[config.mk]
export PLATFORM = asap7
export DESIGN_NAME = demux_1_2_buf_flat
export DESIGN_NICKNAME = d
export VERILOG_FILES = /design/src/rtl/demux_pkg.sv /design/src/rtl/demux_1_2_buf_if.sv /design/src/rtl/sync_fifo.sv /design/src/rtl/demux_1_2_buf.sv /design/src/flat_wrapper.sv
export SDC_FILE = /design/constraint.sdc
export NUM_CORES = 1
export LEC_CHECK = 0
export BUFFER_PORTS_ARGS = -buffer_cell BUFx4_ASAP7_75t_R
export CAP_MARGIN = 20
export CORE_MARGIN = 1
export CORE_UTILIZATION = 25
export CORNER = WC
export CTS_BUF_LIST = BUFx4_ASAP7_75t_R BUFx8_ASAP7_75t_R
export DETAILED_ROUTE_END_ITERATION = 12
export PLACE_DENSITY_LB_ADDON = 0.15
export SLEW_MARGIN = 20
export SYNTH_ARGS = -nofsm -noshare
export SYNTH_HDL_FRONTEND = slang
export SYNTH_HIERARCHICAL = 1
export SYNTH_MINIMUM_KEEP_SIZE = 0
export SYNTH_SLANG_ARGS = --single-unit
[constraint.sdc]
# times in ps, capacitances in fF
create_clock -name clk -period 550 [get_ports clk]
set_clock_uncertainty 5 [all_clocks]
set_input_delay 27.5 -clock clk [delete_from_list [all_inputs] [get_ports clk]]
set_output_delay 27.5 -clock clk [all_outputs]
set_load 2 [all_outputs]
[src/rtl/demux_pkg.sv]
// Shared constants and helpers for the 1:2 buffered demultiplexer.
// Optional feature macro: DEMUX_STATS_EN (per-channel routed-word counters).
package demux_pkg;

    localparam int DATA_W = 32;

    localparam logic SEL_OUT1 = 1'b0;
    localparam logic SEL_OUT2 = 1'b1;

    // Pointer width for a power-of-two FIFO depth.
    function automatic int ptr_w(input int depth);
        return $clog2(depth);
    endfunction

endpackage

[src/rtl/demux_1_2_buf_if.sv]
// Producer and two-consumer handshake bundle for demux_1_2_buf.
// The slave modport is the demux side; the master modport is the producer/consumer side.
// cnt1/cnt2 carry live values only when DEMUX_STATS_EN is defined.
interface demux_1_2_buf_if
    import demux_pkg::*;
#(
    parameter int WIDTH = DATA_W
);
    logic             in_valid;
    logic             in_ready;
    logic [WIDTH-1:0] in_data;
    logic             in_sel;
    logic             out1_valid;
    logic             out1_ready;
    logic [WIDTH-1:0] out1_data;
    logic             out2_valid;
    logic             out2_ready;
    logic [WIDTH-1:0] out2_data;
    logic [31:0]      cnt1;
    logic [31:0]      cnt2;

    modport slave (
        input  in_valid, in_data, in_sel, out1_ready, out2_ready,
        output in_ready, out1_valid, out1_data, out2_valid, out2_data, cnt1, cnt2
    );

    modport master (
        output in_valid, in_data, in_sel, out1_ready, out2_ready,
        input  in_ready, out1_valid, out1_data, out2_valid, out2_data, cnt1, cnt2
    );

endinterface

[src/rtl/sync_fifo.sv]
// Small synchronous FIFO with occupancy count; head word is read combinationally
// and forced to zero while empty. Push while full and pop while empty are ignored.
module sync_fifo
    import demux_pkg::*;
#(
    parameter int WIDTH = DATA_W,
    parameter int DEPTH = 2
) (
    input  logic                   clk,
    input  logic                   rst,
    input  logic                   push,
    input  logic [WIDTH-1:0]       din,
    output logic                   full,
    input  logic                   pop,
    output logic [WIDTH-1:0]       dout,
    output logic                   empty,
    output logic [ptr_w(DEPTH):0]  count
);

    localparam int PW = ptr_w(DEPTH);
    localparam logic [PW:0] DEPTH_C = (PW+1)'(DEPTH);

    logic [PW-1:0]    wr_ptr;
    logic [PW-1:0]    rd_ptr;
    logic [WIDTH-1:0] mem [DEPTH];
    logic             push_en;
    logic             pop_en;

    assign push_en = push && !full;
    assign pop_en  = pop && !empty;
    assign full    = (count == DEPTH_C);
    assign empty   = (count == '0);
    assign dout    = empty ? '0 : mem[rd_ptr];

    // Storage, pointers (wrapping modulo DEPTH) and occupancy count.
    always_ff @(posedge clk or posedge rst) begin
        if (rst) begin
            wr_ptr <= '0;
            rd_ptr <= '0;
            count  <= '0;
            for (int unsigned i = 0; i < unsigned'(DEPTH); i++) begin
                mem[i] <= '0;
            end
        end else begin
            if (push_en) begin
                mem[wr_ptr] <= din;
                wr_ptr      <= wr_ptr + 1'b1;
            end
            if (pop_en) begin
                rd_ptr <= rd_ptr + 1'b1;
            end
            case ({push_en, pop_en})
                2'b10:   count <= count + 1'b1;
                2'b01:   count <= count - 1'b1;
                default: count <= count;
            endcase
        end
    end

endmodule

[src/rtl/demux_1_2_buf.sv]
// 1:2 buffered demultiplexer: steers each accepted word into the out1 or out2
// FIFO by in_sel, so a stalled consumer never blocks the other channel.
// Optional feature macro: DEMUX_STATS_EN adds wrapping 32-bit routed-word counters.
module demux_1_2_buf
    import demux_pkg::*;
#(
    parameter int WIDTH = DATA_W,
    parameter int DEPTH = 2
) (
    input  logic             clk,
    input  logic             rst,
    demux_1_2_buf_if.slave   bus
);

    localparam int PW = ptr_w(DEPTH);

    logic          accept;
    logic          push1;
    logic          push2;
    logic          pop1;
    logic          pop2;
    logic          full1;
    logic          full2;
    logic          empty1;
    logic          empty2;
    logic [PW:0]   count1;
    logic [PW:0]   count2;

    // in_ready depends only on in_sel and registered occupancy, never on out*_ready.
    assign bus.in_ready = (bus.in_sel == SEL_OUT2) ? !full2 : !full1;
    assign accept       = bus.in_valid && bus.in_ready;
    assign push1        = accept && (bus.in_sel == SEL_OUT1);
    assign push2        = accept && (bus.in_sel == SEL_OUT2);
    assign pop1         = bus.out1_ready && !empty1;
    assign pop2         = bus.out2_ready && !empty2;

    assign bus.out1_valid = (count1 != '0);
    assign bus.out2_valid = (count2 != '0);

    sync_fifo #(
        .WIDTH (WIDTH),
        .DEPTH (DEPTH)
    ) u_fifo1 (
        .clk   (clk),
        .rst   (rst),
        .push  (push1),
        .din   (bus.in_data),
        .full  (full1),
        .pop   (pop1),
        .dout  (bus.out1_data),
        .empty (empty1),
        .count (count1)
    );

    sync_fifo #(
        .WIDTH (WIDTH),
        .DEPTH (DEPTH)
    ) u_fifo2 (
        .clk   (clk),
        .rst   (rst),
        .push  (push2),
        .din   (bus.in_data),
        .full  (full2),
        .pop   (pop2),
        .dout  (bus.out2_data),
        .empty (empty2),
        .count (count2)
    );

`ifdef DEMUX_STATS_EN
    logic [31:0] cnt1_q;
    logic [31:0] cnt2_q;

    // Count accepted words per channel; counters wrap naturally at 2^32.
    always_ff @(posedge clk or posedge rst) begin
        if (rst) begin
            cnt1_q <= '0;
            cnt2_q <= '0;
        end else begin
            if (push1) cnt1_q <= cnt1_q + 32'd1;
            if (push2) cnt2_q <= cnt2_q + 32'd1;
        end
    end

    assign bus.cnt1 = cnt1_q;
    assign bus.cnt2 = cnt2_q;
`else
    assign bus.cnt1 = '0;
    assign bus.cnt2 = '0;
`endif

endmodule

[src/flat_wrapper.sv]
// flat-port wrapper written by rule: the top's interface ports become plain ports
module demux_1_2_buf_flat import demux_pkg::*;
#(
    parameter int WIDTH = DATA_W,
    parameter int DEPTH = 2
)
  (clk, rst, bus_in_valid, bus_in_data, bus_in_sel, bus_out1_ready, bus_out2_ready, bus_in_ready, bus_out1_valid, bus_out1_data, bus_out2_valid, bus_out2_data, bus_cnt1, bus_cnt2);
  demux_1_2_buf_if #(.WIDTH(WIDTH)) bus_i ();
  input  logic clk;
  input  logic rst;
  input wire logic [$bits(bus_i.in_valid)-1:0] bus_in_valid;
  input wire logic [$bits(bus_i.in_data)-1:0] bus_in_data;
  input wire logic [$bits(bus_i.in_sel)-1:0] bus_in_sel;
  input wire logic [$bits(bus_i.out1_ready)-1:0] bus_out1_ready;
  input wire logic [$bits(bus_i.out2_ready)-1:0] bus_out2_ready;
  output wire logic [$bits(bus_i.in_ready)-1:0] bus_in_ready;
  output wire logic [$bits(bus_i.out1_valid)-1:0] bus_out1_valid;
  output wire logic [$bits(bus_i.out1_data)-1:0] bus_out1_data;
  output wire logic [$bits(bus_i.out2_valid)-1:0] bus_out2_valid;
  output wire logic [$bits(bus_i.out2_data)-1:0] bus_out2_data;
  output wire logic [$bits(bus_i.cnt1)-1:0] bus_cnt1;
  output wire logic [$bits(bus_i.cnt2)-1:0] bus_cnt2;
  assign bus_i.in_valid = bus_in_valid;
  assign bus_i.in_data = bus_in_data;
  assign bus_i.in_sel = bus_in_sel;
  assign bus_i.out1_ready = bus_out1_ready;
  assign bus_i.out2_ready = bus_out2_ready;
  assign bus_in_ready = bus_i.in_ready;
  assign bus_out1_valid = bus_i.out1_valid;
  assign bus_out1_data = bus_i.out1_data;
  assign bus_out2_valid = bus_i.out2_valid;
  assign bus_out2_data = bus_i.out2_data;
  assign bus_cnt1 = bus_i.cnt1;
  assign bus_cnt2 = bus_i.cnt2;
  demux_1_2_buf #(.WIDTH(WIDTH), .DEPTH(DEPTH)) u_core (.clk(clk), .rst(rst), .bus(bus_i));
endmodule
[asap7_excerpts/config.mk]
# Excerpt of asap7/config.mk
# The design's config.mk overrides what is set with ?=.
export DONT_USE_CELLS          = *x1p*_ASAP7* *xp*_ASAP7*
export DONT_USE_CELLS          += SDF* ICG*
export IO_PLACER_H             ?= M4
export IO_PLACER_V             ?= M5
export MIN_ROUTING_LAYER       ?= M2
export MIN_CLK_ROUTING_LAYER   ?= M4
export MAX_ROUTING_LAYER       ?= M7
[asap7_excerpts/tech.lef]
# Excerpt of asap7/lef/asap7_tech_1x_201209.lef
LAYER M1
  TYPE ROUTING ;
  DIRECTION VERTICAL ;
  PITCH 0.036 ;
  WIDTH 0.018 ;
END M1
LAYER M2
  TYPE ROUTING ;
  DIRECTION HORIZONTAL ;
  WIDTH 0.018 ;
  PITCH 0.045 0.036 ;
END M2
LAYER M3
  TYPE ROUTING ;
  DIRECTION VERTICAL ;
  PITCH 0.036 ;
  WIDTH 0.018 ;
END M3
LAYER M4
  TYPE ROUTING ;
  DIRECTION HORIZONTAL ;
  PITCH 0.048 ;
  WIDTH 0.024 ;
END M4
LAYER M5
  TYPE ROUTING ;
  DIRECTION VERTICAL ;
  PITCH 0.048 ;
  WIDTH 0.024 ;
END M5
LAYER M6
  TYPE ROUTING ;
  DIRECTION HORIZONTAL ;
  PITCH 0.064 ;
  WIDTH 0.032 ;
END M6
LAYER M7
  TYPE ROUTING ;
  DIRECTION VERTICAL ;
  PITCH 0.064 ;
  WIDTH 0.032 ;
  TYPE ROUTING ;
  DIRECTION VERTICAL ;
END M7
# Excerpt of asap7/lef/asap7sc7p5t_28_R_1x_220121a.lef
SITE asap7sc7p5t
  CLASS CORE ;
  SIZE 0.054 BY 0.270 ;
END asap7sc7p5t
[asap7_excerpts/setRC.tcl]
# Excerpt of asap7/setRC.tcl
# kohm/um and fF/um, for estimates until the routed wires are extracted.
set_layer_rc -layer M2 -resistance 4.62311E-02 -capacitance 1.84542E-01
set_layer_rc -layer M3 -resistance 3.63251E-02 -capacitance 1.53955E-01
set_layer_rc -layer M4 -resistance 2.03083E-02 -capacitance 1.89434E-01
set_layer_rc -layer M5 -resistance 1.93005E-02 -capacitance 1.71593E-01
set_layer_rc -layer M6 -resistance 1.18619E-02 -capacitance 1.76146E-01
set_layer_rc -layer M7 -resistance 1.25311E-02 -capacitance 1.47030E-01
set_wire_rc -signal -resistance 3.23151E-02 -capacitance 1.73323E-01
set_wire_rc -clock -resistance 5.13971E-02 -capacitance 1.44549E-01
[asap7_excerpts/cells.lib]
/* Excerpt of the cell library that the flow read, with its values unchanged. Cells: for some kinds
   of gate, the type with the most total area after synthesis of run 1. It also covers part of the
   worst setup path after layout of run 1. Some of that path's arcs have their delay table, with
   only the index points near the path's slews and loads. Where several tables fit an arc's edges,
   the slowest sets its delay; tables that set no delay on this path are left out. All files have
   the units and conditions of the first. Everything else is left out. */
/* asap7/lib/NLDM/asap7sc7p5t_AO_RVT_SS_nldm_211120.lib.gz */
library (asap7sc7p5t_AO_RVT_SS_nldm_211120) {
  delay_model : table_lookup;
  capacitive_load_unit (1,ff);
  leakage_power_unit : "1pW";
  time_unit : "1ps";
  voltage_unit : "1V";
  input_threshold_pct_fall : 50;
  input_threshold_pct_rise : 50;
  nom_temperature : 100;
  nom_voltage : 0.63;
  output_threshold_pct_fall : 50;
  output_threshold_pct_rise : 50;
  slew_lower_threshold_pct_fall : 10;
  slew_lower_threshold_pct_rise : 10;
  slew_upper_threshold_pct_fall : 90;
  slew_upper_threshold_pct_rise : 90;
  operating_conditions (PVT_0P63V_100C) {
    process : 1;
    temperature : 100;
    voltage : 0.63;
  }
  lu_table_template (delay_template_7x7_x1) {
    variable_1 : input_net_transition;
    variable_2 : total_output_net_capacitance;
  }
  cell (AO211x2_ASAP7_75t_R) {
    area : 0.23328;
    pin (Y) {
      direction : output;
      function : "(A1 * A2) + (B) + (C)";
      timing () {
        related_pin : "B";
        timing_sense : positive_unate;
        timing_type : combinational;
        when : "(A1 * !A2 * !C)";
        cell_fall (delay_template_7x7_x1) {
          index_1 ("40, 80");
          index_2 ("1.44, 2.88, 5.76");
          values ( \
            "43.812, 49.0911, 57.7385", \
            "50.2559, 55.7782, 64.7459" \
          );
        }
      }
    }
    pin (A1) {
      direction : input;
      capacitance : 0.843544;
    }
    pin (A2) {
      direction : input;
      capacitance : 0.793978;
    }
    pin (B) {
      direction : input;
      capacitance : 0.768002;
    }
    pin (C) {
      direction : input;
      capacitance : 0.807729;
    }
  }
}
/* asap7/lib/NLDM/asap7sc7p5t_INVBUF_RVT_SS_nldm_220122.lib.gz */
library (asap7sc7p5t_INVBUF_RVT_SS_nldm_211120) {
  lu_table_template (delay_template_7x7_x1) {
    variable_1 : input_net_transition;
    variable_2 : total_output_net_capacitance;
  }
  cell (BUFx6f_ASAP7_75t_R) {
    area : 0.1458;
    pin (Y) {
      direction : output;
      function : "A";
      timing () {
        related_pin : "A";
        timing_sense : positive_unate;
        timing_type : combinational;
        cell_fall (delay_template_7x7_x1) {
          index_1 ("5, 10, 20, 40");
          index_2 ("23.04, 46.08");
          values ( \
            "42.4492, 61.4884", \
            "44.2316, 63.2571", \
            "47.8333, 66.8814", \
            "54.6717, 73.7153" \
          );
        }
      }
    }
    pin (A) {
      direction : input;
      capacitance : 1.11924;
    }
  }
  cell (INVx1_ASAP7_75t_R) {
    area : 0.04374;
    pin (Y) {
      direction : output;
      function : "!A";
      timing () {
        related_pin : "A";
        timing_sense : negative_unate;
        timing_type : combinational;
        cell_rise (delay_template_7x7_x1) {
          index_1 ("5, 10, 20");
          index_2 ("0.72, 1.44");
          values ( \
            "9.93603, 14.6233", \
            "11.7055, 16.4251", \
            "15.21, 20.0288" \
          );
        }
      }
    }
    pin (A) {
      direction : input;
      capacitance : 0.578766;
    }
  }
}
/* asap7/lib/NLDM/asap7sc7p5t_OA_RVT_SS_nldm_211120.lib.gz */
library (asap7sc7p5t_OA_RVT_SS_nldm_211120) {
  lu_table_template (delay_template_7x7_x1) {
    variable_1 : input_net_transition;
    variable_2 : total_output_net_capacitance;
  }
  cell (OA21x2_ASAP7_75t_R) {
    area : 0.10206;
    leakage_power () {
      value : 2495.68;
    }
    pin (Y) {
      direction : output;
      function : "(A1 * B) + (A2 * B)";
      timing () {
        related_pin : "B";
        timing_sense : positive_unate;
        timing_type : combinational;
        when : "(A1 * !A2)";
        cell_rise (delay_template_7x7_x1) {
          index_1 ("10, 20, 40");
          index_2 ("1.44, 2.88");
          values ( \
            "32.7354, 38.5181", \
            "35.238, 41.0318", \
            "40.1875, 45.9779" \
          );
        }
      }
    }
    pin (A1) {
      direction : input;
      capacitance : 0.513005;
    }
    pin (A2) {
      direction : input;
      capacitance : 0.542924;
    }
    pin (B) {
      direction : input;
      capacitance : 0.531608;
    }
  }
}
/* asap7/lib/NLDM/asap7sc7p5t_SEQ_RVT_SS_nldm_220123.lib */
library (asap7sc7p5t_SEQ_RVT_SS_nldm_220123) {
  cell (DFFASRHQNx1_ASAP7_75t_R) {
    area : 0.37908;
    leakage_power () {
      value : 4004.39;
    }
    pin (QN) {
      direction : output;
      function : "IQN";
    }
    pin (CLK) {
      direction : input;
      capacitance : 0.433982;
    }
    pin (D) {
      direction : input;
      capacitance : 0.527811;
    }
    pin (RESETN) {
      direction : input;
      capacitance : 0.704025;
    }
    pin (SETN) {
      direction : input;
      capacitance : 1.02641;
    }
    ff (IQN,IQNN) {
      clear : "!SETN";
      clocked_on : "CLK";
      next_state : "!D";
      preset : "!RESETN";
    }
  }
}
/* asap7/lib/NLDM/asap7sc7p5t_SIMPLE_RVT_SS_nldm_211120.lib.gz */
library (asap7sc7p5t_SIMPLE_RVT_SS_nldm_211120) {
  lu_table_template (delay_template_7x7_x1) {
    variable_1 : input_net_transition;
    variable_2 : total_output_net_capacitance;
  }
  cell (AND3x2_ASAP7_75t_R) {
    area : 0.10206;
    pin (Y) {
      direction : output;
      function : "(A * B * C)";
      timing () {
        related_pin : "B";
        timing_sense : positive_unate;
        timing_type : combinational;
        cell_rise (delay_template_7x7_x1) {
          index_1 ("5, 10, 20");
          index_2 ("2.88, 5.76");
          values ( \
            "47.2088, 58.2989", \
            "48.5361, 59.5982", \
            "50.9473, 62.0033" \
          );
        }
      }
    }
    pin (A) {
      direction : input;
      capacitance : 0.548068;
    }
    pin (B) {
      direction : input;
      capacitance : 0.509482;
    }
    pin (C) {
      direction : input;
      capacitance : 0.542222;
    }
  }
  cell (NAND2x1_ASAP7_75t_R) {
    area : 0.08748;
    leakage_power () {
      value : 1019.9;
    }
    pin (Y) {
      direction : output;
      function : "(!A) + (!B)";
      timing () {
        related_pin : "B";
        timing_sense : negative_unate;
        timing_type : combinational;
        cell_rise (delay_template_7x7_x1) {
          index_1 ("80, 160");
          index_2 ("0.72, 1.44");
          values ( \
            "30.7731, 39.3122", \
            "41.2719, 53.0757" \
          );
        }
      }
    }
    pin (A) {
      direction : input;
      capacitance : 0.924899;
    }
    pin (B) {
      direction : input;
      capacitance : 0.924444;
    }
  }
}
**Word level (Yosys, flattened, before mapping)**

Cells that the tools add are included.

- Add/sub/neg operators: 8
- Mux-type cells: 17
- $lt $le $gt $ge: 6
- Equal/unequal tests: 6
- Bitwise gates (word level): 5
- Reductions and logical operators: 21

Operators with widths:

| kind | count |
|---|---|
| $mux W32 | 10 |
| $bwmux W64 | 2 |
| $demux W32 S1 | 2 |
| $logic_and A1 B1 Y1 | 11 |
| $eq A2 B2 Y1 const B | 4 |
| $ge A2 B2 Y1 const B | 4 |
| $not A1 Y2 | 4 |
| $pmux W2 S2 | 2 |
| $reduce_bool A2 Y1 | 4 |
| $add A1 B1 Y1 const B | 4 |
| $add A2 B1 Y2 const B | 2 |
| $eq A2 B1 Y1 const B | 2 |
| $logic_not A1 Y1 | 4 |
| $logic_not A2 Y1 | 2 |
| $lt A2 B1 Y1 const B | 2 |
| $sub A2 B1 Y2 const B | 2 |
| $mux W1 | 1 |
| $not A1 Y1 | 1 |

- Bits of input ports: 38
- Word-level logic and storage cells: 73
- Register bits after elaboration: 136

**Depth between registers and ports, before layout**

Gate-level depths: netlist of run 1.

- Depth in word-level cells: 8
- Mapped depth: 10

**Modules after synthesis**

The synthesis of run 1 kept the hierarchy.

By module, submodules not included:

| module | seq. area each (um^2) | area an instance (um^2) | times used | cells each |
|---|---|---|---|---|
| sync_fifo | 25.777 | 53.946 | 2 | 374 |
| demux_1_2_buf | 0.000 | 5.686 | 1 | 78 |

**Least setup slack after synthesis of run 1**

OpenSTA, ideal clock, no wires.

- Path kind: register to register
- Start: register u_core.u_fifo1.count[1]
- End: register u_core/u_fifo1/mem[10] (netlist bit)
- Slack: 92.4 ps
- Cell stages (with the launch flop): 11
- Path buffers: 2
- Data required time: 511.0 ps
- Arrival time: 418.6 ps
- Cell sequence: DFFASRHQNx1 > INVx4 > AND2x2 > INVx1 > AND3x2 > INVx1 > AO211x2 > BUFx12f > BUFx12f > NAND2x1 > OA21x2

- Word-level cells in the longest chain between the ends: 6

RTL lines:

| item | RTL line | RTL |
|---|---|---|
| start: declaration | sync_fifo.sv:17 | `output logic [ptr_w(DEPTH):0] count` |
| start signal: assignment | sync_fifo.sv:53 | `2'b10: count <= count + 1'b1;` |
| start signal: assignment | sync_fifo.sv:54 | `2'b01: count <= count - 1'b1;` |
| start signal: assignment | sync_fifo.sv:55 | `default: count <= count;` |
| $eq A2 B2 Y1 | sync_fifo.sv:31 | `assign full = (count == DEPTH_C);` |
| named net u_core.full1 | demux_1_2_buf.sv:22 | `logic full1;` |
| $logic_not A1 Y1 | demux_1_2_buf.sv:30 | `assign bus.in_ready = (bus.in_sel == SEL_OUT2) ? !full2 : !full1;` |
| $mux W1 | demux_1_2_buf.sv:30 |  |
| $logic_and A1 B1 Y1 | demux_1_2_buf.sv:31 | `assign accept = bus.in_valid && bus.in_ready;` |
| $logic_and A1 B1 Y1 | demux_1_2_buf.sv:32 | `assign push1 = accept && (bus.in_sel == SEL_OUT1);` |
| named net u_core.push1 | demux_1_2_buf.sv:18 | `logic push1;` |
| $logic_and A1 B1 Y1 | sync_fifo.sv:29 | `assign push_en = push && !full;` |
| end signal: indexed assignment | sync_fifo.sv:46 | `mem[wr_ptr] <= din;` |
| end: declaration | sync_fifo.sv:25 | `logic [WIDTH-1:0] mem [DEPTH];` |

The timed path passes the listed nets, and every way through them passes these cells.
A chain may end at the register's enable or synchronous reset.

**Final worst setup path of run 1**

- Start: register u_core.u_fifo2.count[1]
- End: register u_core/u_fifo2/mem[24] (netlist bit)

- Word-level cells in the longest chain between the ends: 6

RTL lines:

| item | RTL line | RTL |
|---|---|---|
| start: declaration | sync_fifo.sv:17 |  |
| start signal: assignment | sync_fifo.sv:53 |  |
| start signal: assignment | sync_fifo.sv:54 |  |
| start signal: assignment | sync_fifo.sv:55 |  |
| $eq A2 B2 Y1 | sync_fifo.sv:31 |  |
| named net u_core.full2 | demux_1_2_buf.sv:23 | `logic full2;` |
| $logic_not A1 Y1 | demux_1_2_buf.sv:30 |  |
| $mux W1 | demux_1_2_buf.sv:30 |  |
| $logic_and A1 B1 Y1 | demux_1_2_buf.sv:31 |  |
| $logic_and A1 B1 Y1 | demux_1_2_buf.sv:33 | `assign push2 = accept && (bus.in_sel == SEL_OUT2);` |
| named net u_core.push2 | demux_1_2_buf.sv:19 | `logic push2;` |
| $logic_and A1 B1 Y1 | sync_fifo.sv:29 |  |
| end signal: indexed assignment | sync_fifo.sv:46 |  |
| end: declaration | sync_fifo.sv:25 |  |

The timed path passes the listed nets, and every way through them passes these cells.

**Cells and area after synthesis of run 1, for the excerpt's cell types**

Instances and area:

| library cell | count | total area (um^2) |
|---|---|---|
| DFFASRHQNx1 | 136 | 51.555 |
| NAND2x1 | 197 | 17.234 |
| OA21x2 | 129 | 13.166 |
| INVx1 | 76 | 3.324 |
| AO211x2 | 2 | 0.467 |
| BUFx6f | 2 | 0.292 |
| AND3x2 | 2 | 0.204 |
| other types (18) | 282 | 27.338 |
| total | 826 | 113.578 |

**Cell delays on the worst setup path of the routed design of run 1**

Extracted parasitics: loads include the wires, and delays are computed at the effective capacitance, not at the whole load.

- Path kind: register to register
- Launch clock arrival: 91.5 ps

Arcs:

| library cell | timing arc | edges | wire delay to the input (ps) | input slew (ps) | fanout | load capacitance (fF) | cell delay (ps) | arrival at the output (ps) |
|---|---|---|---|---|---|---|---|---|
| DFFASRHQNx1 | CLK to QN | rise to rise | 0.0 | 24.9 | 4 | 4.37 | 115.7 | 207.1 |
| INVx4 | A to Y | rise to fall | 0.4 | 85.1 | 7 | 4.52 | 28.2 | 235.7 |
| AND2x2 | A to Y | fall to fall | 0.3 | 32.3 | 3 | 2.25 | 42.1 | 278.1 |
| INVx1 | A to Y | fall to rise | 0.1 | 19.7 | 1 | 0.60 | 14.3 | 292.5 |
| AND3x2 | B to Y | rise to rise | 0.0 | 15.0 | 5 | 3.95 | 53.7 | 346.2 |
| INVx1 | A to Y | rise to fall | 0.4 | 41.0 | 4 | 3.16 | 33.5 | 380.1 |
| AO211x2 | B to Y | fall to fall | 0.2 | 40.1 | 2 | 1.80 | 45.1 | 425.4 |
| BUFx6f | A to Y | fall to fall | 0.1 | 19.7 | 38 | 34.85 | 44.9 | 470.4 |
| NAND2x1 | B to Y | fall to rise | 26.1 | 107.5 | 1 | 0.76 | 34.9 | 531.5 |
| OA21x2 | B to Y | rise to rise | 0.1 | 39.3 | 1 | 0.57 | 36.5 | 568.1 |

- Arrival time: 568.1 ps
- Data required time: 605.5 ps
- Slack: 37.4 ps

==> metrics.cfg, run 1 <==
[synthesis]
yosys.area.top_type=DFFASRHQNx1
synthTopCellsByArea=DFFASRHQNx1 (45%), NAND2x1 (15%), OA21x2 (12%)
syn_area_um2=114
synth_comb_area_leader=compound AO/OA/AOI/OAI gates
synth_xor_area_share_pct=0.565
ys_ff_latch=136
synth-seq-area-share_pct=45.4
yosys.area_share.simple_pct=16.6
ys_warn_count=35
synthAdderAreaFrac_pct=0
synth_top_area_share_pct=45.4
synth_cell_type_count=25
synth_compound_area_share_pct=19.8
syn_avg_cell_area_um2=0.138
postSynthCellCount=826

[power]
p_seq_share_pct=34.7
p_leak_nw=1220
clkPwrFrac_pct=13.9
combPwrFrac_pct=51.3
powerDensity_mw_per_mm2=10600
total_power_mw=1.40
p_switching_mw=0.488
peakVddDrop_mv=2.71
p_int_mw=0.911
switching_share_pct=34.9

[final_layout]
multi_input_area_um2=41.9
nFillCells=2139
final_nets=1071
final_util_pct=29.4
layout.cell_area.non_filler_um2=132
area_delta_synth_final_pct=16.0
seq_area_um2=51.6
n_antenna_cell=0
drive_gt1_share_pct=40.6

[floorplanning]
core_um2=448
fp.dieH_um=23.3
io_pins=169
dieWidth_um=23.3
initial_core_util_pct=25.3
row_count=78
die_area_um2=544

[detailed_routing]
detail-route-antenna-nets=0
detail_route.wl_per_cell_um=2.09
drtPass1Iterations=2
viasPerCell=6.01
wl_um=2520
vias=7228
drt_iter0_markers=123
drc=0

[clocking]
clockBufferDepth=2
cts_buffers=17
clk-insertion-delay-late_ps=91
postCtsSetupBuffers=0
clock-sinks=136
cts-root-buf=BUFx8
htreeDepth=4
clk_pin_slew_ps=26
cts_tree=built

[timing]
tns_ps=0
worstMarginPinSlew_ps=204
setup_viol=0
fin_crit_ps=513
slew_viol_final=0
whs_ps=5.76
relSlewSlack_pct=36.2
rsz0062_at_grt=no
hold_viol=0
post-route-period-util_pct=93.2
fmax_mhz=1950

[global_route]
first_global_vias=6731
grt_usage_pct=5.72
grt_start_max_net_pins=66
busiest_layer=M2
grt_first_pass_wirelength_um=3820
use_m4_pct=2.48
use_m3_pct=10.5
grt_overflow=0
gr-usage-m2_pct=13.7

[worst_hold_path]
whs_endpoint=u_core/u_fifo1/mem[13]
min_path_type=input pin to flip-flop
hold_start=bus_in_data[13]
hold_path_depth=3

[critical_path]
worstPathMaxFanout=38
r2r_slack_ps=37
cp_top_family=simple AND/OR/NAND/NOR gates
critPathBufInv=4
slowest_delay_ps=116
cp.arrival_ps=568
endpoint_kind=flip-flop
crit_type=flip-flop to flip-flop
reg2reg_from=u_core/u_fifo2/count[1]
rr_worst_depth=9
slowest_stage=DFFASRHQNx1
path_cells=INVx4, AND2x2, INVx1, AND3x2, INVx1, AO211x2, BUFx6f, NAND2x1, OA21x2
timing.rr.end=u_core/u_fifo2/mem[24]
crit_path_start_kind=flip-flop
cp_data_required_time_ps=605
crit_path_frequent_cell=INVx1

[run]
drv_cap=0

[placement]
place_area_um2=123
port_buffers=104
dpl.hpwl_um=1680
gp_congestion=0.532

[status]
status=finished clean

==> Yosys cell counts (all sizes together) <==
master,instances
OR2,4
OR3,2
BUF,178
NAND2,197
AND3,4
AO211,2
XNOR2,2
AND2,8
INV,81
OA21,129
DFFASRHQN,136
TIELO,1
XOR2,2
AO21,10
TIEHI,2
OAI21,2
OA211,66
==> worst min-delay path, stage by stage <==
cell    delay [ps]
BUFx2           23
BUFx4           40
OA21x2          36
==> cell families after synthesis <==
group | after synthesis
flops | 136
compound gates | 209
buf+inv | 259
xor+xnor | 4
simple gates | 215
other cells | 3
==> state kept, by name (all words and copies together) (netlist names) <==
register,cells
u_core/u_fifo1/mem,64
u_core/u_fifo1/count,2
u_core/u_fifo2/mem,64
u_core/u_fifo1/rd_ptr,1
u_core/u_fifo1/wr_ptr,1
u_core/u_fifo2/wr_ptr,1
u_core/u_fifo2/rd_ptr,1
u_core/u_fifo2/count,2
==> worst max path at each step <==
stage	slack, ps	end	start	depth (start not counted)
global route	22	u_core/u_fifo2/mem[19]	u_core/u_fifo2/count[1]	9
CTS	46	u_core/u_fifo2/mem[28]	u_core/u_fifo2/count[1]	9
detailed placement	52	u_core/u_fifo2/mem[27]	u_core/u_fifo2/count[1]	9
global placement	56	u_core/u_fifo1/mem[19]	u_core/u_fifo1/count[1]	9
floorplan	92	u_core/u_fifo1/mem[10]	u_core/u_fifo1/count[1]	10
finish	37	u_core/u_fifo2/mem[24]	u_core/u_fifo2/count[1]	9
==> routing by layer <==
metal / vias to the layer above / wire length (um)
M5: 0 / 88
M7: - / 0
M3: 271 / 1130
M1: 2724 / -
M2: 4130 / 1120
M6: 0 / 0
M4: 103 / 181
==> cells in the final DEF (no fill, tap or decap), types with 2 or more instances in the layout <==
cell and instances:
XOR2x2 2, BUFx12f 2, BUFx8 20, AO21x1 8, TIELOx1 64, DFFASRHQNx1 136
BUFx6f 5, INVx3 3, OAI21x1 2, OR2x2 4, AO211x2 2, NAND2x1 197
BUFx2 47, OA21x2 129, OA211x2 66, XNOR2x2 2, INVx4 7, BUFx4 104
BUFx5 8, AO21x2 2, AND3x1 2, TIEHIx1 136, AND2x2 8, INVx2 8
AND3x2 2, OR3x1 2, INVx1 74
==> power by group through the flow <==
stage                     logic [mW]  clock network [mW]  registers [mW]
after CTS                      0.731               0.200           0.487
after global routing           0.767               0.208           0.494
after global placement         0.723                   0           0.493
after floorplan                0.630                   0           0.483
after detailed placement       0.725                   0           0.492
final                          0.719               0.195           0.486
==> cell type report <==
cell class	instances	share of cell area, %
Sequential cell	136	39.1
Clock buffer	20	2.65
Multi-Input combinational cell	428	31.8
Tie cell	200	6.64
Tap cell	156	3.45
Timing Repair Buffer	169	12.8
Clock inverter	12	0.686
Inverter	81	2.83
==> per-stage QoR <==
stage,std cells,worst slack (ps)
4_1_cts,1187,46.2
6_report,1202,37.4
3_3_place_gp,1123,56.3
3_5_place_dp,1123,52.2
2_1_floorplan,1023,92.4
5_1_grt,1202,21.7
==> timing repair <==
action / 4_1_cts / 5_1_grt
hold buffers: 32 / 11
gates resized for setup: 0 / 0
hold endpoints to repair: 128 / 63
No activity file was read; power rests on OpenSTA's default activity.
==> run 2: changes to the inputs <==
- ABC_AREA: unset -> 1
- CTS_CLUSTER_SIZE: unset -> 10
==> metrics.cfg, run 2 <==
[status]
status=finished clean

[detailed_routing]
detail-route-antenna-nets=0
viasPerCell=6.14
drc=0
wl_um=3180
vias=8292
detail_route.wl_per_cell_um=2.35
drt_iter0_markers=123
drtPass1Iterations=3

[synthesis]
postSynthCellCount=906
syn_avg_cell_area_um2=0.140
synth-seq-area-share_pct=40.8
syn_area_um2=126
synthFlopType=DFFASRHQNx1
yosys.area.top_type=DFFASRHQNx1
ys_ff_latch=136
synth_top_area_share_pct=40.8
yosys-top-cells-count=OAI21x1 (262), INVx1 (204), DFFASRHQNx1 (136), BUFx2 (84), AND2x2 (66)
synthTopCellsByArea=DFFASRHQNx1 (41%), OAI21x1 (24%), AOI211x1 (8.9%)
synth_cell_type_count=25
ys_warn_count=35
yosysMostFrequentCell=OAI21x1
async_flop_share_pct=100

[timing]
hold_viol=0
slew_viol_final=0
fmax_mhz=1950
whs_ps=6.67
fin_ws_ps=38.3
post-route-period-util_pct=93.0
tns_ps=0
relSlewSlack_pct=28.4
rsz0062_at_grt=no
fin_crit_ps=512
setup_viol=0
worstMarginPinSlew_ps=229

[run]
drv_cap=0

[global_route]
grt_usage_pct=6.59
grt_overflow=0
grt_first_pass_wirelength_um=4720
first_global_vias=7755
grt_start_max_net_pins=46

[clocking]
cts_buffers=17
htreeDepth=4
clk-insertion-delay-late_ps=93
cts_tree=built
cts-root-buf=BUFx8
clockBufferDepth=2
clk_pin_slew_ps=23
clock-sinks=136

[floorplanning]
io_pins=169
initial_core_util_pct=25.5
die_area_um2=600
row_count=82
core_um2=496
fp.dieH_um=24.5
dieWidth_um=24.5

[final_layout]
final_cell_mix=OAI21x1 (262), INVx1 (200), DFFASRHQNx1 (136), TIEHIx1 (136), BUFx4 (112)
drive_gt1_share_pct=25.9
n_antenna_cell=0
area_delta_synth_final_pct=17.7
nFillCells=2372
layout_commonest_cell=OAI21x1
top_regs=u_core/u_fifo1/mem: 64 flops, u_core/u_fifo2/mem: 64 flops
finalNonFillerCells=1350
final_nets=1211

[power]
p_leak_nw=1330
total_power_mw=1.51
peakVddDrop_mv=2.48
powerDensity_mw_per_mm2=10200

[placement]
dpl.hpwl_um=2270
gp_congestion=0.522
port_buffers=104
dp_slack_ps=74.4
dp_cells=1277

[critical_path]
worstPathMaxFanout=32
endpoint_kind=output port
crit_type=flip-flop to output port
crit_path_start_kind=flip-flop
cp_data_required_time_ps=518
cp.arrival_ps=479

[worst_hold_path]
min_path_type=input pin to flip-flop

run 2: power by group:
part	total, mW	internal, mW	switching, mW
sequential	0.442	0.377	0.0646
combinational	0.853	0.359	0.493
clock	0.216	0.130	0.0854
run 2: worst max-delay path, stage by stage (launching register included):
cell and delay [ps]:
DFFASRHQNx1 106, BUFx2 58, NAND2x2 24, INVx2 18, BUFx6f 56, AOI211x1 46
BUFx4 65
run 2: final timing paths:
check	start	endpoint	slack (ps)	cells after the start
max in group asynchronous	rst	u_core/u_fifo2/count[0]	343	5
min in group asynchronous	rst	u_core/u_fifo1/mem[50]	12	4
max	u_core/u_fifo2/count[0]	bus_out2_data[29]	38	6
max reg2reg	u_core/u_fifo1/count[0]	u_core/u_fifo1/mem[54]	67	9
min	bus_in_data[22]	u_core/u_fifo2/mem[54]	7	4
min reg2reg	u_core/u_fifo2/mem[46]	u_core/u_fifo2/mem[46]	91	3
run 2: area by class of cell:
class / instances / area, um^2 / share of cell area, %
multi-input combinational: 427 / 51.8 / 34.8
tap: 164 / 4.78 / 3.21
tie: 200 / 8.75 / 5.88
clock buffer: 31 / 4.84 / 3.25
sequential: 136 / 51.6 / 34.6
timing repair buffer: 177 / 17.1 / 11.5
clock inverter: 1 / 0.0729 / 0.0490
inverter: 214 / 9.89 / 6.64
run 2: cells by family after synthesis:
logic type	Yosys count	synth area share (%)
flip-flops	136	40.8
buffers and inverters	340	18.1
XOR/XNOR	6	0.761
AND/OR/NAND/NOR	89	6.68
AO/OA/AOI/OAI	332	33.5
other	3	0.104
run 2: per-stage QoR:
step / utilization [%] / instance area, um^2
2_1_floorplan: - / 135
3_3_place_gp: 28.3 / 140
3_5_place_dp: 28.3 / 140
4_1_cts: 29.8 / 148
5_1_grt: 30.0 / 149
6_report: 30.0 / 149
run 2: timing repair:
item	CTS	global route
resized for setup	1	2
setup buffers	0	1
endpoints found under the hold margin	150	9
setup endpoints to repair	6	5
hold buffers	36	2
run 2: metal layers:
layer	vias to the layer above	part of all wire (%)	routed length [um]	GRT usage (%)
M4	116	6.0	190	1.96
M1	3119	-	-	-
M7	-	0	0	0
M2	4744	43	1360	15.5
M6	0	0	0	0
M5	0	4.0	127	2.13
M3	313	47	1500	12.7
==> run 3: changes to the inputs <==
- CELL_PAD_IN_SITES_DETAIL_PLACEMENT: unset -> 1
- CELL_PAD_IN_SITES_GLOBAL_PLACEMENT: unset -> 1
==> metrics.cfg, run 3 (synthesis gave the netlist of run 2 again) <==
[status]
status=finished clean

[clocking]
htreeDepth=4
cts_buffers=17
clk-insertion-delay-late_ps=92
cts_tree=built
postCtsSetupBuffers=0
clk_pin_slew_ps=23
clockBufferDepth=2
clock-sinks=136
cts-root-buf=BUFx8

[detailed_routing]
detail_route.wl_per_cell_um=2.43
drt_iter0_markers=115
viasPerCell=6.15
vias=8277
drc=0
m2Wirelength_um=1390
dr_wl_m4_um=174
m3RoutedLength_um=1590
detail-route-antenna-nets=0
drtPass1Iterations=4
maxUsedRoutingLayer=M5
wl_um=3270

[placement]
dp_cells=1277
dpl.hpwl_um=2320
port_buffers=104
gp_congestion=0.518

[final_layout]
n_antenna_cell=0
top_regs=u_core/u_fifo1/mem: 64 flops, u_core/u_fifo2/mem: 64 flops
final_cell_mix=OAI21x1 (262), INVx1 (200), DFFASRHQNx1 (136), TIEHIx1 (136), BUFx4 (106)
final_nets=1207
drive_gt1_share_pct=25.6
area_delta_synth_final_pct=16.9
seq_area_um2=51.6
layout_commonest_cell=OAI21x1
multi_input_area_um2=51.8
nFillCells=2784
final_util_pct=29.8
finalNonFillerCells=1346

[timing]
post-route-period-util_pct=94.7
setup_viol=0
worstMarginPinSlew_ps=234
rsz0062_at_grt=no
slew_viol_final=0
hold_viol=0
fin_crit_ps=521
tns_ps=0
whs_ps=7.07
fmax_mhz=1920
relSlewSlack_pct=26.9

[critical_path]
endpoint_kind=output port
crit_type=flip-flop to output port
cp_data_required_time_ps=518
worstPathMaxFanout=25
crit_path_start_kind=flip-flop
cp.arrival_ps=488

[global_route]
grt_start_max_net_pins=42
grt_overflow=0
grt_usage_pct=6.81
grt_first_pass_wirelength_um=4870
first_global_vias=8076

[floorplanning]
die_area_um2=600
dieWidth_um=24.5
io_pins=169
core_um2=496
row_count=82
initial_core_util_pct=25.5
fp.dieH_um=24.5

[run]
drv_cap=0

[power]
peakVddDrop_mv=2.07
powerDensity_mw_per_mm2=10100
p_leak_nw=1310

[worst_hold_path]
min_path_type=input pin to flip-flop

==> run 3: changes by cell type in the layout (fill, tap and decap cells not counted), sizes merged <==
cell and change:
INV +8, BUF -12
==> run 3: power by group <==
part           internal (mW)  switching, mW  total, mW
Combinational          0.360          0.496      0.856
Clock                  0.109         0.0880      0.197
Sequential             0.377         0.0653      0.443
Total                  0.846          0.649       1.50
==> run 3: cell type report <==
class	count	area share (%)
repair buffers	173	11.2
flip-flops and latches	136	34.9
tie cells	200	5.92
clock inverters	9	0.385
well taps	164	3.24
inverters	214	6.71
multi-input cells	427	35.1
clock buffers	23	2.63
==> run 3: final timing paths <==
| check | startpoint | endpoint | slack [ps] | cells after the start |
|---|---|---|---|---|
| setup / recovery | u_core/u_fifo1/count[0] | bus_out1_data[14] | 29 | 6 |
| hold / removal | bus_in_data[11] | u_core/u_fifo1/mem[11] | 7 | 4 |
| setup reg to reg | u_core/u_fifo1/count[1] | u_core/u_fifo1/mem[54] | 75 | 7 |
| hold reg to reg | u_core/u_fifo2/mem[33] | u_core/u_fifo2/mem[33] | 91 | 3 |
| max in group asynchronous | rst | u_core/u_fifo1/mem[28] | 360 | 4 |
| min in group asynchronous | rst | u_core/u_fifo2/mem[23] | 15 | 3 |
==> run 3: critical path: stages, from the launching register on <==
cell	delay [ps]
DFFASRHQNx1	113
BUFx2	59
NAND2x2	30
INVx3	36
BUFx10	57
AOI211x1	40
BUFx4	51
==> run 3: layer usage <==
metal  vias up  GRT usage (%)
M2        4722           15.5
M5           0           2.11
M3         332           13.8
M4         112           1.86
M1        3111              -
M7           -              0
M6           0              0
==> run 3: metrics by stage <==
| stage | instance area [um^2] | setup slack (ps) | power [mW] |
|---|---|---|---|
| 2_1_floorplan | 135 | 128 | 1.11 |
| 3_3_place_gp | 140 | 78.9 | 1.32 |
| 3_5_place_dp | 140 | 75.5 | 1.32 |
| 4_1_cts | 147 | 1.46 | 1.52 |
| 5_1_grt | 148 | 0.106 | 1.58 |
| 6_report | 148 | 29.1 | 1.50 |
==> run 3: timing repair <==
action / in CTS / in global routing
hold buffers: 35 / 2
hold endpoints to repair: 178 / 4
setup endpoints to repair: 7 / 18
pin swaps: 0 / 0
resized for setup: 1 / 3
